$ cat src/rtl/riscv_pkg.sv
// riscv_pkg: shared opcodes, fetch FSM states and PC step for the RISC-V datapath
package riscv_pkg;
    localparam logic [6:0] OP_RTYPE = 7'b0110011;
    localparam logic [6:0] OP_LD    = 7'b0000011;
    localparam logic [6:0] OP_SD    = 7'b0100011;
    localparam logic [6:0] OP_BEQ   = 7'b1100011;
    localparam int         PC_STEP  = 4;
    typedef enum logic [1:0] {S_BOOT, S_RUN, S_FLUSH} fetch_state_e;
endpackage

$ cat src/rtl/fetch_fifo.sv
// fetch_fifo: synchronous FIFO of {instruction, PC} pairs with flush
module fetch_fifo #(
    parameter int DEPTH = 2,
    parameter int IW    = 32,
    parameter int AW    = 64,
    localparam int PW   = (DEPTH > 1) ? $clog2(DEPTH) : 1,
    localparam int CW   = $clog2(DEPTH + 1)
) (
    input  logic          clock,
    input  logic          reset_n,
    input  logic          push,
    input  logic [IW-1:0] push_instr,
    input  logic [AW-1:0] push_pc,
    input  logic          pop,
    input  logic          flush,
    output logic [IW-1:0] head_instr,
    output logic [AW-1:0] head_pc,
    output logic [CW-1:0] count,
    output logic          full,
    output logic          empty
);
    logic [IW-1:0] instr_mem_q [DEPTH];
    logic [AW-1:0] pc_mem_q [DEPTH];
    logic [PW-1:0] wr_q, wr_d, rd_q, rd_d;
    logic [CW-1:0] cnt_q, cnt_d;
    logic          do_push, do_pop;

    assign full       = cnt_q == CW'(DEPTH);
    assign empty      = cnt_q == '0;
    assign count      = cnt_q;
    assign head_instr = instr_mem_q[rd_q];
    assign head_pc    = pc_mem_q[rd_q];

    // Pointer and occupancy update; flush empties the queue and beats any push/pop
    always_comb begin
        do_pop  = pop && !empty;
        do_push = push && (!full || do_pop);
        wr_d    = flush ? '0 : do_push ? ((wr_q == PW'(DEPTH - 1)) ? '0 : wr_q + PW'(1)) : wr_q;
        rd_d    = flush ? '0 : do_pop ? ((rd_q == PW'(DEPTH - 1)) ? '0 : rd_q + PW'(1)) : rd_q;
        cnt_d   = flush ? '0 : cnt_q + CW'(do_push) - CW'(do_pop);
    end

    // Registered pointers, occupancy and entry storage
    always_ff @(posedge clock) begin
        if (!reset_n) begin
            wr_q  <= '0;
            rd_q  <= '0;
            cnt_q <= '0;
        end else begin
            wr_q  <= wr_d;
            rd_q  <= rd_d;
            cnt_q <= cnt_d;
            if (do_push && !flush) begin
                instr_mem_q[wr_q] <= push_instr;
                pc_mem_q[wr_q]    <= push_pc;
            end
        end
    end
endmodule

$ cat src/rtl/instruction_fetch_unit.sv
// instruction_fetch_unit: PC owner, in-order imem requester and instruction buffer.
// MISALIGN_TRAP_EN: misaligned redirects are ignored and raise a sticky misalign_fault.
module instruction_fetch_unit
    import riscv_pkg::*;
#(
    parameter int                    ADDR_WIDTH  = 64,
    parameter int                    INSTR_WIDTH = 32,
    parameter logic [ADDR_WIDTH-1:0] RESET_PC    = '0,
    parameter int                    FIFO_DEPTH  = 2
) (
    input  logic                   clock,
    input  logic                   reset_n,
    output logic                   imem_req_valid,
    input  logic                   imem_req_ready,
    output logic [ADDR_WIDTH-1:0]  imem_req_addr,
    input  logic                   imem_rsp_valid,
    input  logic [INSTR_WIDTH-1:0] imem_rsp_data,
    input  logic                   branch_taken,
    input  logic [ADDR_WIDTH-1:0]  branch_target,
    output logic                   instr_valid,
    input  logic                   instr_ready,
    output logic [INSTR_WIDTH-1:0] instr,
    output logic [ADDR_WIDTH-1:0]  instr_pc,
    output logic [6:0]             opcode
`ifdef MISALIGN_TRAP_EN
    ,
    output logic                   misalign_fault
`endif
);
    localparam int CW = $clog2(FIFO_DEPTH + 1);
    localparam int PW = (FIFO_DEPTH > 1) ? $clog2(FIFO_DEPTH) : 1;

    fetch_state_e           state_q, state_d;
    logic [ADDR_WIDTH-1:0]  pc_q, pc_d, target, head_pc;
    logic [ADDR_WIDTH-1:0]  tag_q [FIFO_DEPTH];
    logic [PW-1:0]          tag_wr_q, tag_wr_d, tag_rd_q, tag_rd_d;
    logic [CW-1:0]          out_q, out_d, drop_q, drop_d, fifo_count;
    logic [INSTR_WIDTH-1:0] head_instr;
    logic                   redirect, accept, rsp_eff, rsp_push, fifo_full, fifo_empty;

`ifdef MISALIGN_TRAP_EN
    logic fault_q, fault_d;
    assign redirect       = branch_taken && branch_target[1:0] == 2'b00;
    assign target         = branch_target;
    assign fault_d        = fault_q || (branch_taken && !redirect);
    assign misalign_fault = fault_q;

    // Sticky misalignment flag, cleared only by reset
    always_ff @(posedge clock) begin
        if (!reset_n) fault_q <= 1'b0;
        else fault_q <= fault_d;
    end
`else
    assign redirect = branch_taken;
    assign target   = branch_target & ~ADDR_WIDTH'(3);
`endif

    assign imem_req_valid = state_q == S_RUN && !redirect && !fifo_full &&
                            (32'(out_q) + 32'(fifo_count)) < 32'(FIFO_DEPTH);
    assign imem_req_addr  = pc_q;
    assign accept         = imem_req_valid && imem_req_ready;
    assign rsp_eff        = imem_rsp_valid && out_q != '0;
    assign rsp_push       = rsp_eff && drop_q == '0 && !redirect;
    assign instr_valid    = !fifo_empty;
    assign instr          = fifo_empty ? '0 : head_instr;
    assign instr_pc       = fifo_empty ? '0 : head_pc;
    assign opcode         = instr[6:0];

    // Next PC, outstanding/drop counters, PC tag pointers and fetch state
    always_comb begin
        pc_d     = redirect ? target : accept ? pc_q + ADDR_WIDTH'(PC_STEP) : pc_q;
        out_d    = out_q + CW'(accept) - CW'(rsp_eff);
        drop_d   = redirect ? out_d : (rsp_eff && drop_q != '0) ? drop_q - CW'(1) : drop_q;
        tag_wr_d = redirect ? '0 : accept ? ((tag_wr_q == PW'(FIFO_DEPTH - 1)) ? '0 : tag_wr_q + PW'(1)) : tag_wr_q;
        tag_rd_d = redirect ? '0 : rsp_push ? ((tag_rd_q == PW'(FIFO_DEPTH - 1)) ? '0 : tag_rd_q + PW'(1)) : tag_rd_q;
        state_d  = redirect ? ((drop_d != '0) ? S_FLUSH : S_RUN) :
                   state_q == S_BOOT ? S_RUN :
                   (state_q == S_FLUSH && drop_d == '0) ? S_RUN : state_q;
    end

    // Registered fetch state; tags remember the PC of every live request in order
    always_ff @(posedge clock) begin
        if (!reset_n) begin
            state_q  <= S_BOOT;
            pc_q     <= RESET_PC;
            out_q    <= '0;
            drop_q   <= '0;
            tag_wr_q <= '0;
            tag_rd_q <= '0;
        end else begin
            state_q  <= state_d;
            pc_q     <= pc_d;
            out_q    <= out_d;
            drop_q   <= drop_d;
            tag_wr_q <= tag_wr_d;
            tag_rd_q <= tag_rd_d;
            if (accept) tag_q[tag_wr_q] <= pc_q;
        end
    end

    fetch_fifo #(
        .DEPTH (FIFO_DEPTH),
        .IW    (INSTR_WIDTH),
        .AW    (ADDR_WIDTH)
    ) u_fifo (
        .clock      (clock),
        .reset_n    (reset_n),
        .push       (rsp_push),
        .push_instr (imem_rsp_data),
        .push_pc    (tag_q[tag_rd_q]),
        .pop        (instr_valid && instr_ready),
        .flush      (redirect),
        .head_instr (head_instr),
        .head_pc    (head_pc),
        .count      (fifo_count),
        .full       (fifo_full),
        .empty      (fifo_empty)
    );
endmodule

$ cat config.mk
export PLATFORM = asap7
export DESIGN_NAME = instruction_fetch_unit
export DESIGN_NICKNAME = d
export VERILOG_FILES = /design/src/rtl/riscv_pkg.sv /design/src/rtl/fetch_fifo.sv /design/src/rtl/instruction_fetch_unit.sv
export SDC_FILE = /design/constraint.sdc
export NUM_CORES = 1
export LEC_CHECK = 0
export BUFFER_PORTS_ARGS = -buffer_cell BUFx4_ASAP7_75t_R
export CAP_MARGIN = 20
export CORE_MARGIN = 1
export CORE_UTILIZATION = 62
export CORNER = BC
export DETAILED_ROUTE_END_ITERATION = 7
export GPL_TIMING_DRIVEN = 0
export PLACE_DENSITY_LB_ADDON = 0.25
export SLEW_MARGIN = 20
export SYNTH_ARGS = -nofsm -noshare
export SYNTH_HDL_FRONTEND = slang
export SYNTH_SLANG_ARGS = --single-unit
export TNS_END_PERCENT = 10
$ cat constraint.sdc
# times in ps, capacitances in fF
create_clock -name clock -period 680 [get_ports clock]
set_input_delay 34 -clock clock [delete_from_list [all_inputs] [get_ports clock]]
set_output_delay 34 -clock clock [all_outputs]
set_load 10 [all_outputs]
$ cat asap7_excerpts/config.mk
# Excerpt of asap7/config.mk
# A value set with ?= is a default, which the design's own settings replace.
export DONT_USE_CELLS          = *x1p*_ASAP7* *xp*_ASAP7*
export DONT_USE_CELLS          += SDF* ICG*
export IO_PLACER_H             ?= M4
export IO_PLACER_V             ?= M5
export MIN_ROUTING_LAYER       ?= M2
export MIN_CLK_ROUTING_LAYER   ?= M4
export MAX_ROUTING_LAYER       ?= M7
$ cat asap7_excerpts/tech.lef
# Excerpt of asap7/lef/asap7_tech_1x_201209.lef
LAYER M2
  TYPE ROUTING ;
  DIRECTION HORIZONTAL ;
  WIDTH 0.018 ;
  PITCH 0.045 0.036 ;
END M2
LAYER M3
  TYPE ROUTING ;
  DIRECTION VERTICAL ;
  PITCH 0.036 ;
  WIDTH 0.018 ;
END M3
LAYER M4
  TYPE ROUTING ;
  DIRECTION HORIZONTAL ;
  PITCH 0.048 ;
  WIDTH 0.024 ;
END M4
LAYER M5
  TYPE ROUTING ;
  DIRECTION VERTICAL ;
  PITCH 0.048 ;
  WIDTH 0.024 ;
END M5
LAYER M6
  TYPE ROUTING ;
  DIRECTION HORIZONTAL ;
  PITCH 0.064 ;
  WIDTH 0.032 ;
END M6
LAYER M7
  TYPE ROUTING ;
  DIRECTION VERTICAL ;
  PITCH 0.064 ;
  WIDTH 0.032 ;
  TYPE ROUTING ;
  DIRECTION VERTICAL ;
END M7
# Excerpt of asap7/lef/asap7sc7p5t_28_R_1x_220121a.lef
SITE asap7sc7p5t
  CLASS CORE ;
  SIZE 0.054 BY 0.270 ;
END asap7sc7p5t
$ cat asap7_excerpts/setRC.tcl
# Excerpt of asap7/setRC.tcl
# Resistance in kohm and capacitance in fF, per um of wire. Final timing uses extracted values instead.
set_layer_rc -layer M2 -resistance 4.62311E-02 -capacitance 1.84542E-01
set_layer_rc -layer M3 -resistance 3.63251E-02 -capacitance 1.53955E-01
set_layer_rc -layer M4 -resistance 2.03083E-02 -capacitance 1.89434E-01
set_layer_rc -layer M5 -resistance 1.93005E-02 -capacitance 1.71593E-01
set_layer_rc -layer M6 -resistance 1.18619E-02 -capacitance 1.76146E-01
set_layer_rc -layer M7 -resistance 1.25311E-02 -capacitance 1.47030E-01
set_wire_rc -signal -resistance 3.23151E-02 -capacitance 1.73323E-01
set_wire_rc -clock -resistance 5.13971E-02 -capacitance 1.44549E-01
$ cat asap7_excerpts/cells.lib
/* Excerpt of the cell library that the flow read, with its values unchanged. Cells: for some kinds
   of gate, the type with the most total area after synthesis (run 1). Some cells of the worst setup
   path after synthesis (run 1) are included. Delay tables are given for some arcs of that path. All
   files have the units and conditions of the first. Other cells, attributes and tables are omitted.
   */
/* asap7/lib/NLDM/asap7sc7p5t_AO_RVT_FF_nldm_211120.lib.gz */
library (asap7sc7p5t_AO_RVT_FF_nldm_211120) {
  delay_model : table_lookup;
  capacitive_load_unit (1,ff);
  leakage_power_unit : "1pW";
  time_unit : "1ps";
  voltage_unit : "1V";
  input_threshold_pct_fall : 50;
  input_threshold_pct_rise : 50;
  nom_temperature : 0;
  nom_voltage : 0.77;
  output_threshold_pct_fall : 50;
  output_threshold_pct_rise : 50;
  slew_lower_threshold_pct_fall : 10;
  slew_lower_threshold_pct_rise : 10;
  slew_upper_threshold_pct_fall : 90;
  slew_upper_threshold_pct_rise : 90;
  operating_conditions (PVT_0P77V_0C) {
    process : 1;
    temperature : 0;
    voltage : 0.77;
  }
  cell (AO21x1_ASAP7_75t_R) {
    area : 0.08748;
    leakage_power () {
      value : 82.0151;
    }
    pin (Y) {
      direction : output;
      function : "(A1 * A2) + (B)";
    }
    pin (A1) {
      direction : input;
      capacitance : 0.620008;
    }
    pin (A2) {
      direction : input;
      capacitance : 0.634173;
    }
    pin (B) {
      direction : input;
      capacitance : 0.634463;
    }
  }
}
/* asap7/lib/NLDM/asap7sc7p5t_INVBUF_RVT_FF_nldm_220122.lib.gz */
library (asap7sc7p5t_INVBUF_RVT_FF_nldm_211120) {
  lu_table_template (delay_template_7x7_x1) {
    variable_1 : input_net_transition;
    variable_2 : total_output_net_capacitance;
  }
  cell (INVx1_ASAP7_75t_R) {
    area : 0.04374;
    pin (Y) {
      direction : output;
      function : "!A";
      timing () {
        related_pin : "A";
        timing_sense : negative_unate;
        timing_type : combinational;
        cell_rise (delay_template_7x7_x1) {
          index_1 ("5, 10, 20, 40, 80, 160, 320");
          index_2 ("0.72, 1.44, 2.88, 5.76, 11.52, 23.04, 46.08");
          values ( \
            "5.14806, 7.10554, 10.9386, 18.4988, 33.611, 63.8098, 124.057", \
            "6.61307, 8.77241, 12.5882, 20.1878, 35.2695, 65.3812, 125.717", \
            "8.68634, 11.5546, 16.0743, 23.6779, 38.7117, 68.7532, 129.057", \
            "11.5826, 15.3862, 21.4407, 30.6086, 45.8807, 76.0423, 136.01", \
            "15.5679, 20.7902, 28.861, 41.2033, 59.6935, 89.9615, 149.886", \
            "21.3729, 28.3053, 39.0587, 55.8996, 80.5968, 117.616, 178.899", \
            "30.1036, 39.2435, 53.6985, 75.924, 109.691, 159.007, 233.942" \
          );
        }
      }
    }
    pin (A) {
      direction : input;
      capacitance : 0.683716;
    }
  }
}
/* asap7/lib/NLDM/asap7sc7p5t_OA_RVT_FF_nldm_211120.lib.gz */
library (asap7sc7p5t_OA_RVT_FF_nldm_211120) {
  lu_table_template (delay_template_7x7_x1) {
    variable_1 : input_net_transition;
    variable_2 : total_output_net_capacitance;
  }
  cell (OA211x2_ASAP7_75t_R) {
    area : 0.11664;
    pin (Y) {
      direction : output;
      function : "(A1 * B * C) + (A2 * B * C)";
      timing () {
        related_pin : "A1";
        timing_sense : positive_unate;
        timing_type : combinational;
        cell_rise (delay_template_7x7_x1) {
          index_1 ("5, 10, 20, 40, 80, 160, 320");
          index_2 ("1.44, 2.88, 5.76, 11.52, 23.04, 46.08, 92.16");
          values ( \
            "19.359, 22.2435, 27.0076, 35.3296, 50.8627, 81.2559, 141.809", \
            "20.7787, 23.5675, 28.3545, 36.6793, 52.2151, 82.6145, 143.169", \
            "23.5121, 26.3686, 31.1376, 39.4683, 55.003, 85.4034, 145.958", \
            "28.0014, 30.8976, 35.7234, 44.0786, 59.5893, 89.9978, 150.557", \
            "33.9644, 36.8678, 41.6748, 50.0743, 65.5818, 96.2303, 156.845", \
            "41.4382, 44.5349, 49.4355, 57.8493, 73.4317, 103.985, 165.014", \
            "50.4811, 53.9209, 59.2136, 67.7377, 83.2293, 113.633, 174.25" \
          );
        }
      }
    }
    pin (A1) {
      direction : input;
      capacitance : 0.541166;
    }
    pin (A2) {
      direction : input;
      capacitance : 0.570419;
    }
    pin (B) {
      direction : input;
      capacitance : 0.437017;
    }
    pin (C) {
      direction : input;
      capacitance : 0.447261;
    }
  }
  cell (OA21x2_ASAP7_75t_R) {
    area : 0.10206;
    leakage_power () {
      value : 118.393;
    }
    pin (Y) {
      direction : output;
      function : "(A1 * B) + (A2 * B)";
    }
    pin (A1) {
      direction : input;
      capacitance : 0.618357;
    }
    pin (A2) {
      direction : input;
      capacitance : 0.64849;
    }
    pin (B) {
      direction : input;
      capacitance : 0.636321;
    }
  }
}
/* asap7/lib/NLDM/asap7sc7p5t_SIMPLE_RVT_FF_nldm_211120.lib.gz */
library (asap7sc7p5t_SIMPLE_RVT_FF_nldm_250407) {
  lu_table_template (delay_template_7x7) {
    variable_1 : input_net_transition;
    variable_2 : total_output_net_capacitance;
  }
  cell (NAND2x1_ASAP7_75t_R) {
    area : 0.08748;
    cell_leakage_power : 73.0228;
    leakage_power () {
      value : 73.0228;
    }
    pin (Y) {
      direction : output;
      function : "(!A) + (!B)";
    }
    pin (A) {
      direction : input;
      capacitance : 1.07898;
    }
    pin (B) {
      direction : input;
      capacitance : 1.08055;
    }
  }
  cell (OR5x1_ASAP7_75t_R) {
    area : 0.11664;
    pin (Y) {
      direction : output;
      function : "(A) + (B) + (C) + (D) + (E)";
      timing () {
        related_pin : "E";
        timing_sense : positive_unate;
        timing_type : combinational;
        cell_fall (delay_template_7x7) {
          index_1 ("5, 10, 20, 40, 80, 160, 320");
          index_2 ("0.72, 1.44, 2.88, 5.76, 11.52, 23.04, 46.08");
          values ( \
            "31.5083, 34.6834, 39.835, 48.3359, 63.0679, 90.3514, 143.77", \
            "32.3439, 35.5111, 40.6736, 49.1681, 63.9006, 91.1815, 144.6", \
            "33.7983, 36.968, 42.1233, 50.6051, 65.3382, 92.6386, 146.06", \
            "36.176, 39.3605, 44.5211, 53.0345, 67.7755, 95.0875, 148.482", \
            "39.1863, 42.4702, 47.7857, 56.4203, 71.3412, 98.781, 152.188", \
            "43.464, 46.8916, 52.3713, 61.2829, 76.4368, 104.05, 157.606", \
            "50.9656, 54.6716, 60.5459, 69.905, 85.5438, 113.487, 167.243" \
          );
        }
      }
    }
    pin (A) {
      direction : input;
      capacitance : 0.56734;
    }
    pin (B) {
      direction : input;
      capacitance : 0.522478;
    }
    pin (C) {
      direction : input;
      capacitance : 0.520474;
    }
    pin (D) {
      direction : input;
      capacitance : 0.52088;
    }
    pin (E) {
      direction : input;
      capacitance : 0.561649;
    }
  }
}
/* asap7/lib/NLDM/asap7sc7p5t_SEQ_RVT_FF_nldm_220123.lib */
library (asap7sc7p5t_SEQ_RVT_FF_nldm_220123) {
  cell (DFFHQNx1_ASAP7_75t_R) {
    area : 0.2916;
    leakage_power () {
      value : 150.698;
    }
    pin (QN) {
      direction : output;
      function : "IQN";
    }
    pin (CLK) {
      direction : input;
      capacitance : 0.52201;
    }
    pin (D) {
      direction : input;
      capacitance : 0.62135;
    }
    ff (IQN,IQNN) {
      clocked_on : "CLK";
      next_state : "!D";
    }
  }
}
# Word-level counts from Yosys, hierarchy flattened

Memory sizes are Yosys's and may differ from the RTL's. A register that Yosys moved wholly into a read port is not among the register bits.
Index checks and enable logic that the tools add are counted.

Output and inout bits: 169
Memories: 3
Memory bits (writable): 320
Logic and storage cells: 82
Bits in registers: 76
Input bits: 102

Bitwise operators: 1
Add/sub/neg operators: 11
Equal/unequal tests: 3
Reductions and logical operators: 27
$lt $le $gt $ge: 1
Multiplexer cells: 26

Memories:

| memory             | words | width | read ports | clocked after memory_dff | write ports | RTL line                     | text |
|---|---|---|---|---|---|---|---|
| tag_q              | 2     | 64    | 1          | 1                        | 1           | instruction_fetch_unit.sv:35 | `logic [ADDR_WIDTH-1:0] tag_q [FIFO_DEPTH];` |
| u_fifo.pc_mem_q    | 2     | 64    | 1          | 1                        | 1           | fetch_fifo.sv:23             | `logic [AW-1:0] pc_mem_q [DEPTH];` |
| u_fifo.instr_mem_q | 2     | 32    | 1          | 1                        | 1           | fetch_fifo.sv:22             | `logic [IW-1:0] instr_mem_q [DEPTH];` |

Operator list:

| operator                                                              | count |
|---|---|
| 64-bit two-way mux                                                    | 3 |
| 64-bit by 3-bit adder with 64-bit output, second input constant       | 1 |
| 32-bit two-way mux                                                    | 1 |
| 1-bit two-way mux                                                     | 16 |
| 1-bit logical AND                                                     | 13 |
| 2-bit two-way mux                                                     | 6 |
| 2-bit logical NOT                                                     | 4 |
| 2-bit nonzero test                                                    | 4 |
| 1-bit adder, second input constant                                    | 4 |
| 2-bit by 1-bit adder with 2-bit output                                | 2 |
| 2-bit equality test, second input constant                            | 2 |
| 2-bit by 1-bit subtractor with 2-bit output                           | 2 |
| 2-bit by 2-bit adder with 3-bit output                                | 1 |
| 1-bit logical NOT                                                     | 3 |
| 3-bit by 2-bit < comparator with 1-bit output, second input constant  | 1 |
| 3-bit nonzero test                                                    | 1 |
| 2-bit by 1-bit equality test with 1-bit output, second input constant | 1 |
| 2-bit OR reduction                                                    | 1 |
| 2-bit by 1-bit subtractor with 2-bit output, second input constant    | 1 |
| 1-bit logical OR                                                      | 1 |
| 1-bit inverter                                                        | 1 |

# Depth between registers and ports, before layout

Gate-level depths: netlist (run 1).

Word-level depth: 13
Gate-level depth with buffers: 10
Gate-level depth less buffers: 7

# Modules after synthesis

Synthesis (run 1) repeated with hierarchy kept, for this count alone.

Cells, all modules: 2287
Area, all modules: 288.465 um^2

Modules (own cells, without submodules):

| module                 | area each (um^2) | instances | cells an instance | seq. area each (um^2) |
|---|---|---|---|---|
| instruction_fetch_unit | 155.598          | 1         | 1303              | 56.862 |
| fetch_fifo             | 132.868          | 1         | 984               | 57.445 |

# Worst setup path after synthesis (run 1)

Ideal clock, no wire load.

Path kind: reg2reg
Start point: reg pc_q[6] (netlist: imem_req_addr[6])
End point: reg pc_q[50] (netlist: imem_req_addr[50])
Slack: 401.6 ps
Arrival: 263.2 ps
Required time: 664.8 ps
Cell stages (with the launch flop): 10
Library setup time: 15.2 ps
Period minus slack after synthesis: 278.4 ps
Buffers on the path: 2
Cells stage by stage: DFFHQNx1 -> OR5x1 -> OR4x1 -> BUFx6f -> OR3x1 -> BUFx6f -> OR5x1 -> OR3x1 -> INVx1 -> OA211x2

Longest elaborated chain between the ends: 3

Ends and longest elaborated chain:

| item                                     | RTL line                     | text |
|---|---|---|
| start, declared                          | instruction_fetch_unit.sv:34 | `logic [ADDR_WIDTH-1:0] pc_q, pc_d, target, head_pc;` |
| start signal, assigned                   | instruction_fetch_unit.sv:92 | `pc_q <= pc_d;` |
| 64-bit by 3-bit adder with 64-bit output | instruction_fetch_unit.sv:71 | `pc_d = redirect ? target : accept ? pc_q + ADDR_WIDTH'(PC_STEP) : pc_q;` |
| 64-bit two-way mux (2 in a row)          | instruction_fetch_unit.sv:71 |  |

Every way passes these cells. The select of a mux whose other input is x is not followed.
A chain may end at the register's enable or synchronous reset.

# Worst setup path after layout (run 1)

Start point: reg u_fifo.cnt_q[0] (netlist: u_fifo.count[0])
End point: out instr_pc[38]

Longest elaborated chain between the ends: 2

Ends and longest elaborated chain:

| item                   | RTL line                     | text |
|---|---|---|
| start, declared        | fetch_fifo.sv:25             | `logic [CW-1:0] cnt_q, cnt_d;` |
| start signal, assigned | fetch_fifo.sv:52             | `cnt_q <= cnt_d;` |
| 2-bit logical NOT      | fetch_fifo.sv:29             | `assign empty = cnt_q == '0;` |
| 64-bit two-way mux     | instruction_fetch_unit.sv:66 | `assign instr_pc = fifo_empty ? '0 : head_pc;` |
| end, declared          | instruction_fetch_unit.sv:23 | `output logic [ADDR_WIDTH-1:0] instr_pc,` |

Every way passes these cells.

# Use of the excerpt's cells after synthesis (run 1)

Instances and area:

| cell type                     | count | area (um^2) |
|---|---|---|
| DFFHQNx1                      | 388   | 113.141 |
| OA21x2                        | 238   | 24.290 |
| NAND2x1                       | 239   | 20.908 |
| AO21x1                        | 238   | 20.820 |
| OA211x2                       | 104   | 12.131 |
| INVx1                         | 240   | 10.498 |
| OR5x1                         | 9     | 1.050 |
| types not in the excerpt (21) | 679   | 61.644 |
| all cells                     | 2135  | 264.481 |

# Cell delays on the worst setup path before layout (run 1)

Ideal clock, no wire load.

Path kind: reg2reg
Launch clock arrival: 0.0 ps

Arc by arc:

| cell type | timing arc | edge in and out | slew at the input (ps) | fanout | output load (fF) | arc delay (ps) |
|---|---|---|---|---|---|---|
| DFFHQNx1  | CLK to QN  | rise to fall    | 0.0                    | 4      | 2.89             | 40.1 |
| OR5x1     | E to Y     | fall to fall    | 24.8                   | 6      | 4.30             | 46.9 |
| OR4x1     | C to Y     | fall to fall    | 29.5                   | 1      | 1.33             | 31.5 |
| BUFx6f    | A to Y     | fall to fall    | 13.4                   | 9      | 6.02             | 16.2 |
| OR3x1     | B to Y     | fall to fall    | 8.7                    | 2      | 1.94             | 24.0 |
| BUFx6f    | A to Y     | fall to fall    | 14.5                   | 10     | 7.26             | 17.1 |
| OR5x1     | C to Y     | fall to fall    | 9.7                    | 3      | 2.64             | 38.1 |
| OR3x1     | C to Y     | fall to fall    | 21.6                   | 2      | 1.28             | 24.6 |
| INVx1     | A to Y     | fall to rise    | 11.9                   | 1      | 0.54             | 6.4 |
| OA211x2   | A1 to Y    | rise to rise    | 7.1                    | 1      | 0.62             | 18.3 |

Arrival: 263.2 ps
Required time: 664.8 ps
Slack: 401.6 ps

==> results of run 1 <==
power by group:
part	internal, mW	switching (mW)	total [mW]	leakage (nW)
clock	0.387	0.308	0.695	8.98
sequential	1.19	0.156	1.35	57.0
combinational	0.421	0.305	0.727	147
flip-flops by register name, summed over array words and instances (netlist names), named ones only:
register,cells
tag_q,124
u_fifo.pc_mem_q,124
u_fifo.instr_mem_q,64
imem_req_addr,62
drop_q,2
out_q,2
state_q,2
u_fifo.count,2
tag_rd_q,1
tag_wr_q,1
u_fifo.rd_q,1
u_fifo.wr_q,1
cells in the final DEF (no fill, tap or decap):
cell type	count
BUFx2_ASAP7_75t_R	405
DFFHQNx1_ASAP7_75t_R	388
BUFx4_ASAP7_75t_R	266
INVx1_ASAP7_75t_R	240
NAND2x1_ASAP7_75t_R	239
AO21x1_ASAP7_75t_R	238
OA21x2_ASAP7_75t_R	238
NOR2x1_ASAP7_75t_R	223
OA211x2_ASAP7_75t_R	104
OR3x1_ASAP7_75t_R	91
BUFx8_ASAP7_75t_R	40
AND2x2_ASAP7_75t_R	38
OR4x1_ASAP7_75t_R	31
AO32x1_ASAP7_75t_R	26
AND3x1_ASAP7_75t_R	20
AO22x1_ASAP7_75t_R	18
BUFx4f_ASAP7_75t_R	15
XNOR2x2_ASAP7_75t_R	14
AOI21x1_ASAP7_75t_R	12
OR5x1_ASAP7_75t_R	9
OR2x2_ASAP7_75t_R	9
OAI21x1_ASAP7_75t_R	7
AND4x1_ASAP7_75t_R	7
TIELOx1_ASAP7_75t_R	4
NOR3x1_ASAP7_75t_R	3
AOI211x1_ASAP7_75t_R	3
AO221x1_ASAP7_75t_R	3
BUFx6f_ASAP7_75t_R	2
AO222x2_ASAP7_75t_R	2
NAND3x1_ASAP7_75t_R	1
AND5x1_ASAP7_75t_R	1
BUFx12_ASAP7_75t_R	1
BUFx24_ASAP7_75t_R	1
logic make-up after synthesis:
group,after synthesis,synth area share [%]
xor+xnor,14,0.849
simple gates,672,22.7
flops,388,42.8
other cells,1,0.0165
compound gates,651,25.0
buf+inv,409,8.68
critical path: stages (launching register included):
cell and delay [ps]:
DFFHQNx1_ASAP7_75t_R 35, BUFx2_ASAP7_75t_R 22, NAND2x1_ASAP7_75t_R 25, BUFx2_ASAP7_75t_R 33, BUFx2_ASAP7_75t_R 26, OA211x2_ASAP7_75t_R 31, BUFx4_ASAP7_75t_R 27
layout make-up:
| class | instances | share of cell area (%) |
|---|---|---|
| well taps | 152 | 1.37 |
| inverters | 240 | 3.25 |
| plain buffers | 169 | 3.86 |
| clock buffers | 74 | 3.35 |
| flip-flops and latches | 388 | 35.0 |
| repair buffers | 487 | 13.3 |
| tie cells | 4 | 0.0542 |
| multi-input cells | 1337 | 39.7 |
stage by stage:
stage / hold slack [ps] / setup WS (ps)
2_1_floorplan: 37.6 / 402
3_3_place_gp: 46.2 / 383
3_5_place_dp: 46.2 / 383
4_1_cts: 0.00946 / 359
5_1_grt: -0.0690 / 350
6_report: 5.05 / 359
how the worst max path moves through the flow:
stage                                             start                             end  depth (start not counted)
after floorplan           imem_req_addr[6]$_SDFFE_PN0P_  imem_req_addr[50]$_SDFFE_PN0P_                          9
after global placement    imem_req_addr[3]$_SDFFE_PN0P_  imem_req_addr[50]$_SDFFE_PN0P_                          9
after detailed placement  imem_req_addr[3]$_SDFFE_PN0P_  imem_req_addr[50]$_SDFFE_PN0P_                          9
after CTS                    u_fifo.count[0]$_SDFF_PP0_                    instr_pc[38]                          6
after global routing         u_fifo.count[0]$_SDFF_PP0_                    instr_pc[38]                          6
final                        u_fifo.count[0]$_SDFF_PP0_                    instr_pc[38]                          6
layer usage:
metal / vias up / track usage [%] / routed length (µm)
M1: 8150 / - / -
M2: 11300 / 35.0 / 2250
M3: 1863 / 33.0 / 3400
M4: 236 / 4.34 / 1020
M5: 0 / 2.93 / 193
M6: 0 / 0 / 0
M7: - / 0 / 0
==> flow_summary.rst, run 1 <==
.. list-table::
   :header-rows: 1

   * - Metric
     - Value
   * - Number of remaining DRC errors
     - 0
   * - Sum of net half-perimeters after detailed placement
     - 4.84 mm
   * - H-tree Lvls
     - 2
   * - Average instance area after synthesis
     - 0.124 µm²
   * - Total Die Area
     - 513 µm²
   * - Result of the run
     - completed
   * - Total inserted antenna cells
     - 0
   * - Max-slew violations
     - 0
   * - Max-cap check violation count
     - 0
   * - Die outline width
     - 22.7 µm
   * - Number of setup violations in the final report
     - 0
   * - Total negative setup slack
     - 0 ps
   * - Floorplan die height
     - 22.7 µm
   * - Worst reg2reg endpoint
     - u_fifo.instr_mem_q[0][11]$_DFFE_PP_
   * - Clock insertion delay at the later pin of the skew report
     - 76 ps
   * - Average via count per standard cell
     - 7.56
   * - DRT Wirelength
     - 6.87 mm
   * - Nature of the critical path endpoint
     - output pin
   * - Flop and latch count out of synthesis
     - 388
   * - Overall via count from detail_route
     - 21,600
   * - CTS tree
     - built
   * - Min-Delay Endpoint
     - imem_req_addr[53]$_SDFFE_PN0P_
   * - Sequential share of the synthesized area
     - 42.8%
   * - Worst hold path depth
     - 4
   * - Area post-placement
     - 296 µm²
   * - Largest buffer count on any clock path
     - 3
   * - Number of DRC markers after the initial detailed-route iteration
     - 428
   * - Global placement routability congestion
     - 0.597
   * - Area fraction of the dominant cell type after synthesis
     - 42.8%
   * - Cell types with the largest area share after synthesis
     - DFFHQNx1_ASAP7_75t_R, OA21x2_ASAP7_75t_R, NAND2x1_ASAP7_75t_R
   * - Detailed-routing iteration count for the pre-antenna-repair pass
     - 4
   * - Post-Synthesis Cells
     - 2,135
   * - Total routing usage reported by global routing
     - 15.5%
   * - Routed wirelength normalized by instance count
     - 2.41 µm
   * - Global-route wire length before repair
     - 10.1 mm
   * - Number of distinct library cells after synthesis
     - 28
   * - Largest net degree at the start of global routing
     - 13
   * - Proportion of layout cells with a drive suffix above 1
     - 42.1%
   * - Number of clock buffers inserted by TritonCTS
     - 44
   * - Post-route cell area
     - 323 µm²
   * - Area added between synthesis and finish
     - 22.1%
   * - Total chip power
     - 2.77 mW
   * - Worst r2r path cells
     - 11
   * - Clock skew after layout
     - 5.92 ps
   * - Setup slack, reg-to-reg
     - 371 ps
   * - Maximum fanout count along the critical path
     - 10
   * - Post-CTS clock slew at the launch and capture registers of the worst setup and hold paths
     - 12 ps
   * - Maximum VDD drop
     - 3.23 mV
   * - Required time of the critical path
     - 646 ps
   * - Top post-synthesis cells by count
     - DFFHQNx1_ASAP7_75t_R, INVx1_ASAP7_75t_R, NAND2x1_ASAP7_75t_R, AO21x1_ASAP7_75t_R, OA21x2_ASAP7_75t_R
   * - Predominant post-synthesis flop cell
     - DFFHQNx1_ASAP7_75t_R
   * - Buffer count from post-CTS setup fixing
     - 0
   * - Footprint of the flip-flops and latches
     - 113 µm²
   * - Post-detailed-route count of antenna-violating nets
     - 0
   * - Initial Util
     - 62.6%
   * - Post-route insts no fill
     - 2,851
   * - Crit Reg-Reg Startpoint
     - out_q[0]$_SDFF_PN0_
   * - Placed instance count
     - 2,551
   * - Rel. slew slack
     - 71.3%
   * - Maximum frequency from static timing analysis
     - 3120 MHz
   * - HP Class
     - in -> reg
   * - Beginning of the worst hold path
     - branch_target[53]
   * - Fill cell instance count of the final layout
     - 1,955
   * - Share of synthesized registers carrying an async set or reset
     - 0%
   * - Residual overflow from global routing
     - 0
   * - Cts-stage hold buffer count
     - 185
   * - Area occupied by multi-input gates
     - 128 µm²
   * - Setup repair after global routing missed its margin
     - false
   * - Port buffer count
     - 261
   * - Num Clock Sinks
     - 388
   * - Signal arrival time at the worst endpoint
     - 287 ps
   * - Critical Path Start Type
     - flop
   * - Fraction of the core area covered by cells at the end of the flow
     - 76.5%
   * - Core Box Area
     - 422 µm²
   * - Clock tree root buffer cell
     - BUFx4_ASAP7_75t_R
   * - Setup Crit Path Kind
     - reg -> out
   * - Number of gates given a new drive strength after cts
     - 0
   * - Post-route minimum period
     - 321 ps
   * - Most common cell in the synthesized netlist
     - DFFHQNx1_ASAP7_75t_R
   * - Endpoints failing hold
     - 0
   * - Measured slew at the worst slew-check pin
     - 91.7 ps
   * - Fraction of the cycle the final worst path needs
     - 47.2%
   * - Row cnt
     - 76
   * - Yosys warning count
     - 1
   * - Number of nets at the end of the flow
     - 2,773
   * - Power per Cell Area
     - 8570 mW/mm²
   * - Top-Level Pins
     - 271
   * - Synthesized cell area
     - 264 µm²
   * - Via count of the first global-routing pass
     - 19,400
   * - LEAKAGE
     - 212 nW
   * - Post-synth top area cell
     - DFFHQNx1_ASAP7_75t_R
(Power assumes the default switching activity.)
==> run 2: changes to the inputs <==
--- a/config.mk
+++ b/config.mk
@@ -8,7 +8,7 @@
 export BUFFER_PORTS_ARGS = -buffer_cell BUFx4_ASAP7_75t_R
 export CAP_MARGIN = 20
 export CORE_MARGIN = 1
-export CORE_UTILIZATION = 62
+export CORE_UTILIZATION = 53
 export CORNER = BC
 export DETAILED_ROUTE_END_ITERATION = 7
 export GPL_TIMING_DRIVEN = 0
==> constraint.sdc (replaced) <==
# times in ps, capacitances in fF
create_clock -name clock -period 290 [get_ports clock]
set_input_delay 14.5 -clock clock [delete_from_list [all_inputs] [get_ports clock]]
set_output_delay 14.5 -clock clock [all_outputs]
set_load 10 [all_outputs]
==> flow_summary.rst, run 2 (synthesis gave the netlist of run 1 again) <==
.. list-table::
   :header-rows: 1

   * - Metric
     - Value
   * - Result of the run
     - complete, but fails checks
   * - Violations in the final reports
     - setup timing
   * - Required time of the critical path
     - 349 ps (-297 ps)
   * - Worst hold path depth
     - 5 (+1)
   * - Maximum VDD drop
     - 9.54 mV (+200%)
   * - Most used cells in the layout excluding fill and tap cells
     - BUFx2_ASAP7_75t_R, DFFHQNx1_ASAP7_75t_R, BUFx4_ASAP7_75t_R
   * - Post-route minimum period
     - 291 ps
   * - Critical Path Start Type
     - flop
   * - Max-slew violations
     - 0 (unchanged)
   * - Via count of the first global-routing pass
     - 19,700 (+1.7%)
   * - Largest buffer count on any clock path
     - 3 (unchanged)
   * - Sum of net half-perimeters after detailed placement
     - 5.01 mm (+3.4%)
   * - CTS tree
     - built
   * - Setup slack, reg-to-reg
     - -0.9 ps (-372 ps)
   * - Leading cell type in the layout, fill and taps excluded
     - BUFx2_ASAP7_75t_R
   * - Clock insertion delay at the later pin of the skew report
     - 70 ps (-6 ps)
   * - Final worst setup slack
     - -0.896 ps (-360 ps)
   * - Number of nets at the end of the flow
     - 2,850 (+2.8%)
   * - Global placement routability congestion
     - 0.594 (-0.45%)
   * - Post-detailed-route count of antenna-violating nets
     - 0 (unchanged)
   * - Power per Cell Area
     - 19,400 mW/mm² (+130%)
   * - Total Die Area
     - 592 µm² (+15%)
   * - Number of remaining DRC errors
     - 0 (unchanged)
   * - Routed wirelength normalized by instance count
     - 2.36 µm (-2.1%)
   * - Setup Crit Path Kind
     - reg -> reg
   * - Maximum fanout count along the critical path
     - 4 (-6)
   * - Beginning of the worst hold path
     - branch_target[34]
   * - Worst r2r path cells
     - 8 (-3)
   * - LEAKAGE
     - 217 nW (+2.3%)
   * - Clock tree root buffer cell
     - BUFx8_ASAP7_75t_R
   * - Maximum frequency from static timing analysis
     - 3440 MHz
   * - Row cnt
     - 82 (+7.9%)
   * - Clock skew after layout
     - 8.16 ps (+2.24 ps)
   * - Number of setup violations in the final report
     - 1 (+1)
   * - Fraction of the cycle the final worst path needs
     - 100%
   * - Global-route wire length before repair
     - 10.4 mm (+3.0%)
   * - Max-cap check violation count
     - 0 (unchanged)
   * - Signal arrival time at the worst endpoint
     - 350 ps (+63 ps)
   * - Setup repair after global routing missed its margin
     - true
   * - Number of DRC markers after the initial detailed-route iteration
     - 384 (-10%)
   * - Total routing usage reported by global routing
     - 13.7% (-1.8 points)
   * - GR Layer Usage M4
     - 2.59% (-1.7 points)
   * - Area added between synthesis and finish
     - 24.4%
   * - Total chip power
     - 6.39 mW (+130%)
   * - Endpoints failing hold
     - 0 (unchanged)
   * - Floorplan die height
     - 24.3 µm (+7.4%)
   * - Min-Delay Endpoint
     - imem_req_addr[34]$_SDFFE_PN0P_
   * - Number of clock buffers inserted by TritonCTS
     - 21 (-52%)
   * - Top-Level Pins
     - 271 (unchanged)
   * - GR Layer Usage M2
     - 31.6% (-3.4 points)
   * - Hold slack final
     - 0.951 ps (-4.10 ps)
   * - Detailed-routing iteration count for the pre-antenna-repair pass
     - 5 (+1)
   * - Port buffer count
     - 261 (unchanged)
   * - DRT Wirelength
     - 6.90 mm (+0.45%)
   * - Average via count per standard cell
     - 7.42 (-1.9%)
   * - Crit Reg-Reg Startpoint
     - imem_req_addr[6]$_SDFFE_PN0P_
   * - HP Class
     - in -> reg
   * - Residual overflow from global routing
     - 0 (unchanged)
   * - GRT M3 Usage
     - 29.7% (-3.2 points)
   * - Overall via count from detail_route
     - 21,700 (+0.65%)
   * - Worst reg2reg endpoint
     - imem_req_addr[40]$_SDFFE_PN0P_
   * - Rel. slew slack
     - 69.6% (-1.8 points)
   * - Proportion of layout cells with a drive suffix above 1
     - 43.6% (+1.5 points)
   * - Nature of the critical path endpoint
     - flop
   * - H-tree Lvls
     - 1 (-1)
   * - Post-CTS clock slew at the launch and capture registers of the worst setup and hold paths
     - 19 ps (+8 ps)
   * - Die outline width
     - 24.3 µm (+7.4%)
   * - Num Clock Sinks
     - 388 (unchanged)
   * - Measured slew at the worst slew-check pin
     - 97.3 ps (+5.63 ps)
   * - Largest net degree at the start of global routing
     - 25 (+12)
   * - Initial Util
     - 53.6% (-9.1 points)
   * - Registers with the most flip-flops
     - tag_q (124), u_fifo.pc_mem_q (124), u_fifo.instr_mem_q (64)
   * - Core Box Area
     - 494 µm² (+17%)
   * - Worst slack at placement
     - -9.48 ps (-392 ps)
   * - Most crowded layer after global routing
     - M2
   * - Total inserted antenna cells
     - 0 (unchanged)
[run 2: timing repair]
action / 4_1_cts / 5_1_grt
endpoints found under the setup margin: 59 / 79
pin swaps: 1 / 2
hold buffers: 313 / 1
hold endpoints to repair: 138 / 1
resized for setup: 7 / 9
setup buffers: 2 / 10
[run 2: cell type report]
| class | count | area, µm² |
|---|---|---|
| Fill cell | 2505 | 165 |
| Timing Repair Buffer | 587 | 50.6 |
| Multi-Input combinational cell | 1337 | 128 |
| Tie cell | 4 | 0.175 |
| Buffer | 169 | 12.6 |
| Clock inverter | 3 | 0.262 |
| Inverter | 240 | 10.5 |
| Sequential cell | 388 | 113 |
| Tap cell | 164 | 4.78 |
| Clock buffer | 32 | 8.41 |
[run 2: report_power, final]
group / internal, mW / switching [mW]
clock: 0.814 / 0.713
combinational: 1.00 / 0.709
sequential: 2.79 / 0.365
total: 4.60 / 1.79
[run 2: worst max-delay path by stage]
stage	startpoint	slack, ps	end	depth (start not counted)
after global placement	imem_req_addr[3]$_SDFFE_PN0P_	-8	imem_req_addr[50]$_SDFFE_PN0P_	9
after CTS	out_q[0]$_SDFF_PN0_	-0.2	u_fifo.instr_mem_q[1][24]$_DFFE_PP_	10
after global routing	flop	-3	instr_pc[35]	6
after floorplan	imem_req_addr[6]$_SDFFE_PN0P_	12	imem_req_addr[50]$_SDFFE_PN0P_	9
final	imem_req_addr[6]$_SDFFE_PN0P_	-0.9	imem_req_addr[40]$_SDFFE_PN0P_	8
after detailed placement	imem_req_addr[3]$_SDFFE_PN0P_	-9	imem_req_addr[50]$_SDFFE_PN0P_	9
[run 2: layer usage]
layer	wire length, µm	share of wire, %
M2	2430	35
M6	0	0
M5	173	2.5
M4	819	12
M7	0	0
M3	3470	50
[run 2: critical path, cell delays in order (launching register included)]
cell	delay, ps
DFFHQNx1_ASAP7_75t_R	47
OR5x1_ASAP7_75t_R	40
BUFx3_ASAP7_75t_R	17
OR3x1_ASAP7_75t_R	30
OR4x1_ASAP7_75t_R	39
OR3x1_ASAP7_75t_R	32
OR5x1_ASAP7_75t_R	41
AOI211x1_ASAP7_75t_R	12
OA21x2_ASAP7_75t_R	19
[run 2: stage by stage]
stage          instances  instance area [µm²]  TNS [ps]  utilization (%)
4_1_cts             2913                  328    -0.166             66.4
5_1_grt             2924                  329     -21.0             66.6
3_3_place_gp        2563                  296     -11.1             60.0
3_5_place_dp        2563                  296     -27.8             60.0
6_report            2924                  329    -0.896             66.6
2_1_floorplan       2138                  265         0                -
==> run 3: changes to the inputs <==
--- a/config.mk
+++ b/config.mk
@@ -5,6 +5,7 @@
 export SDC_FILE = /design/constraint.sdc
 export NUM_CORES = 1
 export LEC_CHECK = 0
+export ABC_AREA = 1
 export BUFFER_PORTS_ARGS = -buffer_cell BUFx4_ASAP7_75t_R
 export CAP_MARGIN = 20
 export CORE_MARGIN = 1
==> flow_summary.rst, run 3 <==
.. list-table::
   :header-rows: 1

   * - Metric
     - Value
   * - Result of the run
     - completed
   * - H-tree Lvls
     - 1 (unchanged)
   * - Post-synth top area cell
     - DFFHQNx1_ASAP7_75t_R
   * - Predominant post-synthesis flop cell
     - DFFHQNx1_ASAP7_75t_R
   * - CTS tree
     - built
   * - Crit path max-delay cell type
     - DFFHQNx1_ASAP7_75t_R
   * - Fraction of the cycle the final worst path needs
     - 95.8% (-4.5 points)
   * - Series of cell instances along the critical path
     - BUFx2 -> BUFx2 -> BUFx3 -> NAND2x1 -> OA211x2 -> BUFx4
   * - Measured slew at the worst slew-check pin
     - 75.2 ps (-22.1 ps)
   * - Setup slack, reg-to-reg
     - 23 ps (+24 ps)
   * - Post-Synthesis Cells
     - 2,221 (+4.0%)
   * - Detailed-routing iteration count for the pre-antenna-repair pass
     - 5 (unchanged)
   * - Die outline width
     - 24.8 µm (+1.8%)
   * - Most used cells in the layout excluding fill and tap cells
     - BUFx2_ASAP7_75t_R, NOR2x1_ASAP7_75t_R, AO21x1_ASAP7_75t_R
   * - LEAKAGE
     - 220 nW (+1.3%)
   * - Post-route insts no fill
     - 3,088 (+5.6%)
   * - Cell count along the critical path
     - 6 (-2)
   * - Fill cell instance count of the final layout
     - 2,615 (+4.4%)
   * - Clock insertion delay at the later pin of the skew report
     - 71 ps (about the same)
   * - Proportion of layout cells with a drive suffix above 1
     - 35.5% (-8.0 points)
   * - Crit path buf inv count
     - 4 (+3)
   * - Worst reg2reg endpoint
     - imem_req_addr[61]$_SDFFE_PN0P_
   * - Total Die Area
     - 614 µm² (+3.7%)
   * - Maximum VDD drop
     - 7.18 mV (-25%)
   * - Signal arrival time at the worst endpoint
     - 263 ps (-86 ps)
   * - Leading cell type in the layout, fill and taps excluded
     - BUFx2_ASAP7_75t_R
   * - Number of setup violations in the final report
     - 0 (-1)
   * - Post-route minimum period
     - 278 ps (-13.0 ps)
   * - Largest buffer count on any clock path
     - 3 (unchanged)
   * - Sequential share of the synthesized area
     - 41.1% (-1.7 points)
   * - Core Box Area
     - 516 µm² (+4.4%)
   * - Crit path max-delay family
     - buffers and inverters
   * - Clock skew after layout
     - 7.69 ps (-0.477 ps)
   * - Area added between synthesis and finish
     - 25.5%
   * - HP Class
     - in -> reg
   * - Relative contribution of sequential cells to total power
     - 47.8% (-1.5 points)
   * - Sum of net half-perimeters after detailed placement
     - 4.90 mm (-2.1%)
   * - Net Switching
     - 2.19 mW (+22%)
   * - Power per Cell Area
     - 20,900 mW/mm² (+7.8%)
   * - Required time of the critical path
     - 276 ps (-73 ps)
   * - Maximum frequency from static timing analysis
     - 3600 MHz (+4.7%)
   * - Top-Level Pins
     - 271 (unchanged)
   * - Most common cell in the synthesized netlist
     - NOR2x1_ASAP7_75t_R
   * - Destination of the critical timing path
     - instr_pc[29]
   * - Clock tree root buffer cell
     - BUFx8_ASAP7_75t_R
   * - Nature of the critical path endpoint
     - output pin
   * - Combinational share of power
     - 30.4% (+3.6 points)
   * - Via count of the first global-routing pass
     - 20,000 (+1.5%)
   * - Number of distinct library cells after synthesis
     - 33 (+18%)
   * - Total routing usage reported by global routing
     - 13.0% (-0.67 points)
   * - Clock network power share
     - 21.8% (-2.1 points)
   * - Global-route wire length before repair
     - 10.4 mm (-0.64%)
   * - Top post-synthesis cells by count
     - NOR2x1_ASAP7_75t_R, AO21x1_ASAP7_75t_R, DFFHQNx1_ASAP7_75t_R, INVx1_ASAP7_75t_R, NAND2x1_ASAP7_75t_R
   * - Rel. slew slack
     - 76.5% (+6.9 points)
   * - Delay contributed by the slowest stage of the critical path
     - 36 ps (-11 ps)
   * - Average via count per standard cell
     - 7.03 (-5.3%)
   * - Largest net degree at the start of global routing
     - 27 (+8.0%)
   * - Max-cap check violation count
     - 0 (unchanged)
   * - Total negative setup slack
     - 0 ps (+0.896 ps)
   * - Crit Reg-Reg Startpoint
     - state_q[1]$_SDFFE_PN0P_
   * - Row cnt
     - 84 (+2.4%)
   * - Synthesized cell area
     - 275 µm² (+4.1%)
   * - Num Clock Sinks
     - 388 (unchanged)
   * - Flop and latch count out of synthesis
     - 388 (unchanged)
   * - Maximum fanout count along the critical path
     - 10 (+6)
   * - Cell types with the largest area share after synthesis
     - DFFHQNx1_ASAP7_75t_R, NOR2x1_ASAP7_75t_R, AO21x1_ASAP7_75t_R
   * - Net switching fraction of the power
     - 30.2% (+2.3 points)
   * - Area fraction of the dominant cell type after synthesis
     - 41.1% (-1.7 points)
   * - Post-CTS clock slew at the launch and capture registers of the worst setup and hold paths
     - 15 ps (-4 ps)
   * - Critical Path Start Type
     - flop
   * - Worst r2r path cells
     - 11 (+3)
   * - Share of synthesized registers carrying an async set or reset
     - 0% (unchanged)
   * - Port buffer count
     - 262 (+0.38%)
   * - Residual overflow from global routing
     - 0 (unchanged)
   * - Registers with the most flip-flops
     - tag_q (124), u_fifo.pc_mem_q (124), u_fifo.instr_mem_q (64)
   * - Placed instance count
     - 2,654 (+3.6%)
   * - Endpoints failing hold
     - 0 (unchanged)
   * - DRT Wirelength
     - 6.76 mm (-2.0%)
   * - Number of remaining DRC errors
     - 0 (unchanged)
   * - Yosys warning count
     - 1 (unchanged)
   * - Number of nets at the end of the flow
     - 3,008 (+5.5%)
   * - Total inserted antenna cells
     - 0 (unchanged)
   * - Worst path most repeated cell
     - BUFx2_ASAP7_75t_R
   * - Floorplan die height
     - 24.8 µm (+1.8%)
   * - Number of DRC markers after the initial detailed-route iteration
     - 408 (+6.3%)
   * - Setup Crit Path Kind
     - reg -> out
   * - Max-slew violations
     - 0 (unchanged)
   * - Number of clock buffers inserted by TritonCTS
     - 21 (unchanged)
   * - Routed wirelength normalized by instance count
     - 2.19 µm (-7.2%)
   * - Overall via count from detail_route
     - 21,700 (+0.014%)
   * - Initial Util
     - 53.4% (-0.19 points)
   * - Hold slack final
     - 2.55 ps (+1.60 ps)
   * - Average instance area after synthesis
     - 0.124 µm² (about the same)
   * - Setup repair after global routing missed its margin
     - false
   * - Internal power
     - 5.05 mW (+9.6%)
   * - Global placement routability congestion
     - 0.574 (-3.4%)
   * - Post-detailed-route count of antenna-violating nets
     - 0 (unchanged)
-- run 3: layout make-up --
cell class	count	area, µm²	share of cell area [%]
Timing Repair Buffer	659	55.7	16.1
Multi-Input combinational cell	1422	137	39.7
Clock buffer	29	8.38	2.43
Tap cell	168	4.90	1.42
Clock inverter	8	0.977	0.283
Sequential cell	388	113	32.8
Tie cell	4	0.175	0.0507
Buffer	156	13.8	3.98
Inverter	254	11.2	3.25
-- run 3: power by group through the flow --
stage / registers, mW / logic (mW) / clock network (mW)
after CTS: 3.46 / 2.19 / 1.58
after global placement: 3.52 / 1.97 / 0
final: 3.46 / 2.20 / 1.58
after global routing: 3.49 / 2.30 / 1.63
after floorplan: 3.49 / 1.72 / 0
after detailed placement: 3.53 / 2.00 / 0
-- run 3: worst register-to-register path, delay by kind of cell (launching register included) --
kind	cells	stage delay, ps
buf+inv	4	98
compound gates	2	24
simple gates	5	86
flops	1	50
-- run 3: worst min path at each step --
stage	startpoint	endpoint	slack (ps)	cells after the start
finish	branch_target[10]	imem_req_addr[10]$_SDFFE_PN0P_	3	5
global route	branch_target[12]	imem_req_addr[12]$_SDFFE_PN0P_	0.6	5
CTS	branch_target[11]	imem_req_addr[11]$_SDFFE_PN0P_	0.6	5
detailed placement	imem_rsp_data[5]	u_fifo.instr_mem_q[1][5]$_DFFE_PP_	36	2
global placement	imem_rsp_data[11]	u_fifo.instr_mem_q[1][11]$_DFFE_PP_	36	2
floorplan	imem_rsp_data[0]	u_fifo.instr_mem_q[0][0]$_DFFE_PP_	18	1
-- run 3: kinds of logic after synthesis --
logic type / share of synthesized area, %
buf+inv: 9.03
simple gates: 25.1
compound gates: 24.2
other cells: 0.0159
flops: 41.1
xor+xnor: 0.583
-- run 3: what timing repair did --
item,4_1_cts,5_1_grt
hold endpoints to repair,137,0
hold buffers,397,0
endpoints found under the setup margin,50,53
gates cloned,0,0
resized for setup,3,5
setup buffers,0,0
-- run 3: metal layers --
layer | up-vias | wire length, µm | GRT usage, %
M4 | 169 | 835 | 2.56
M5 | 0 | 134 | 1.78
M1 | 8586 | - | -
M6 | 0 | 0 | 0
M7 | - | 0 | 0
M2 | 11500 | 2440 | 31.0
M3 | 1417 | 3350 | 27.5
-- run 3: through the flow --
stage	util (%)	total power, mW	setup slack, ps	area, µm²
after detailed placement	59.5	5.53	43.8	307
after global routing	67.0	7.42	0.931	345
after global placement	59.5	5.49	45.8	307
after CTS	67.0	7.22	1.09	345
after floorplan	-	5.21	48.7	275
final	67.0	7.23	12.1	345
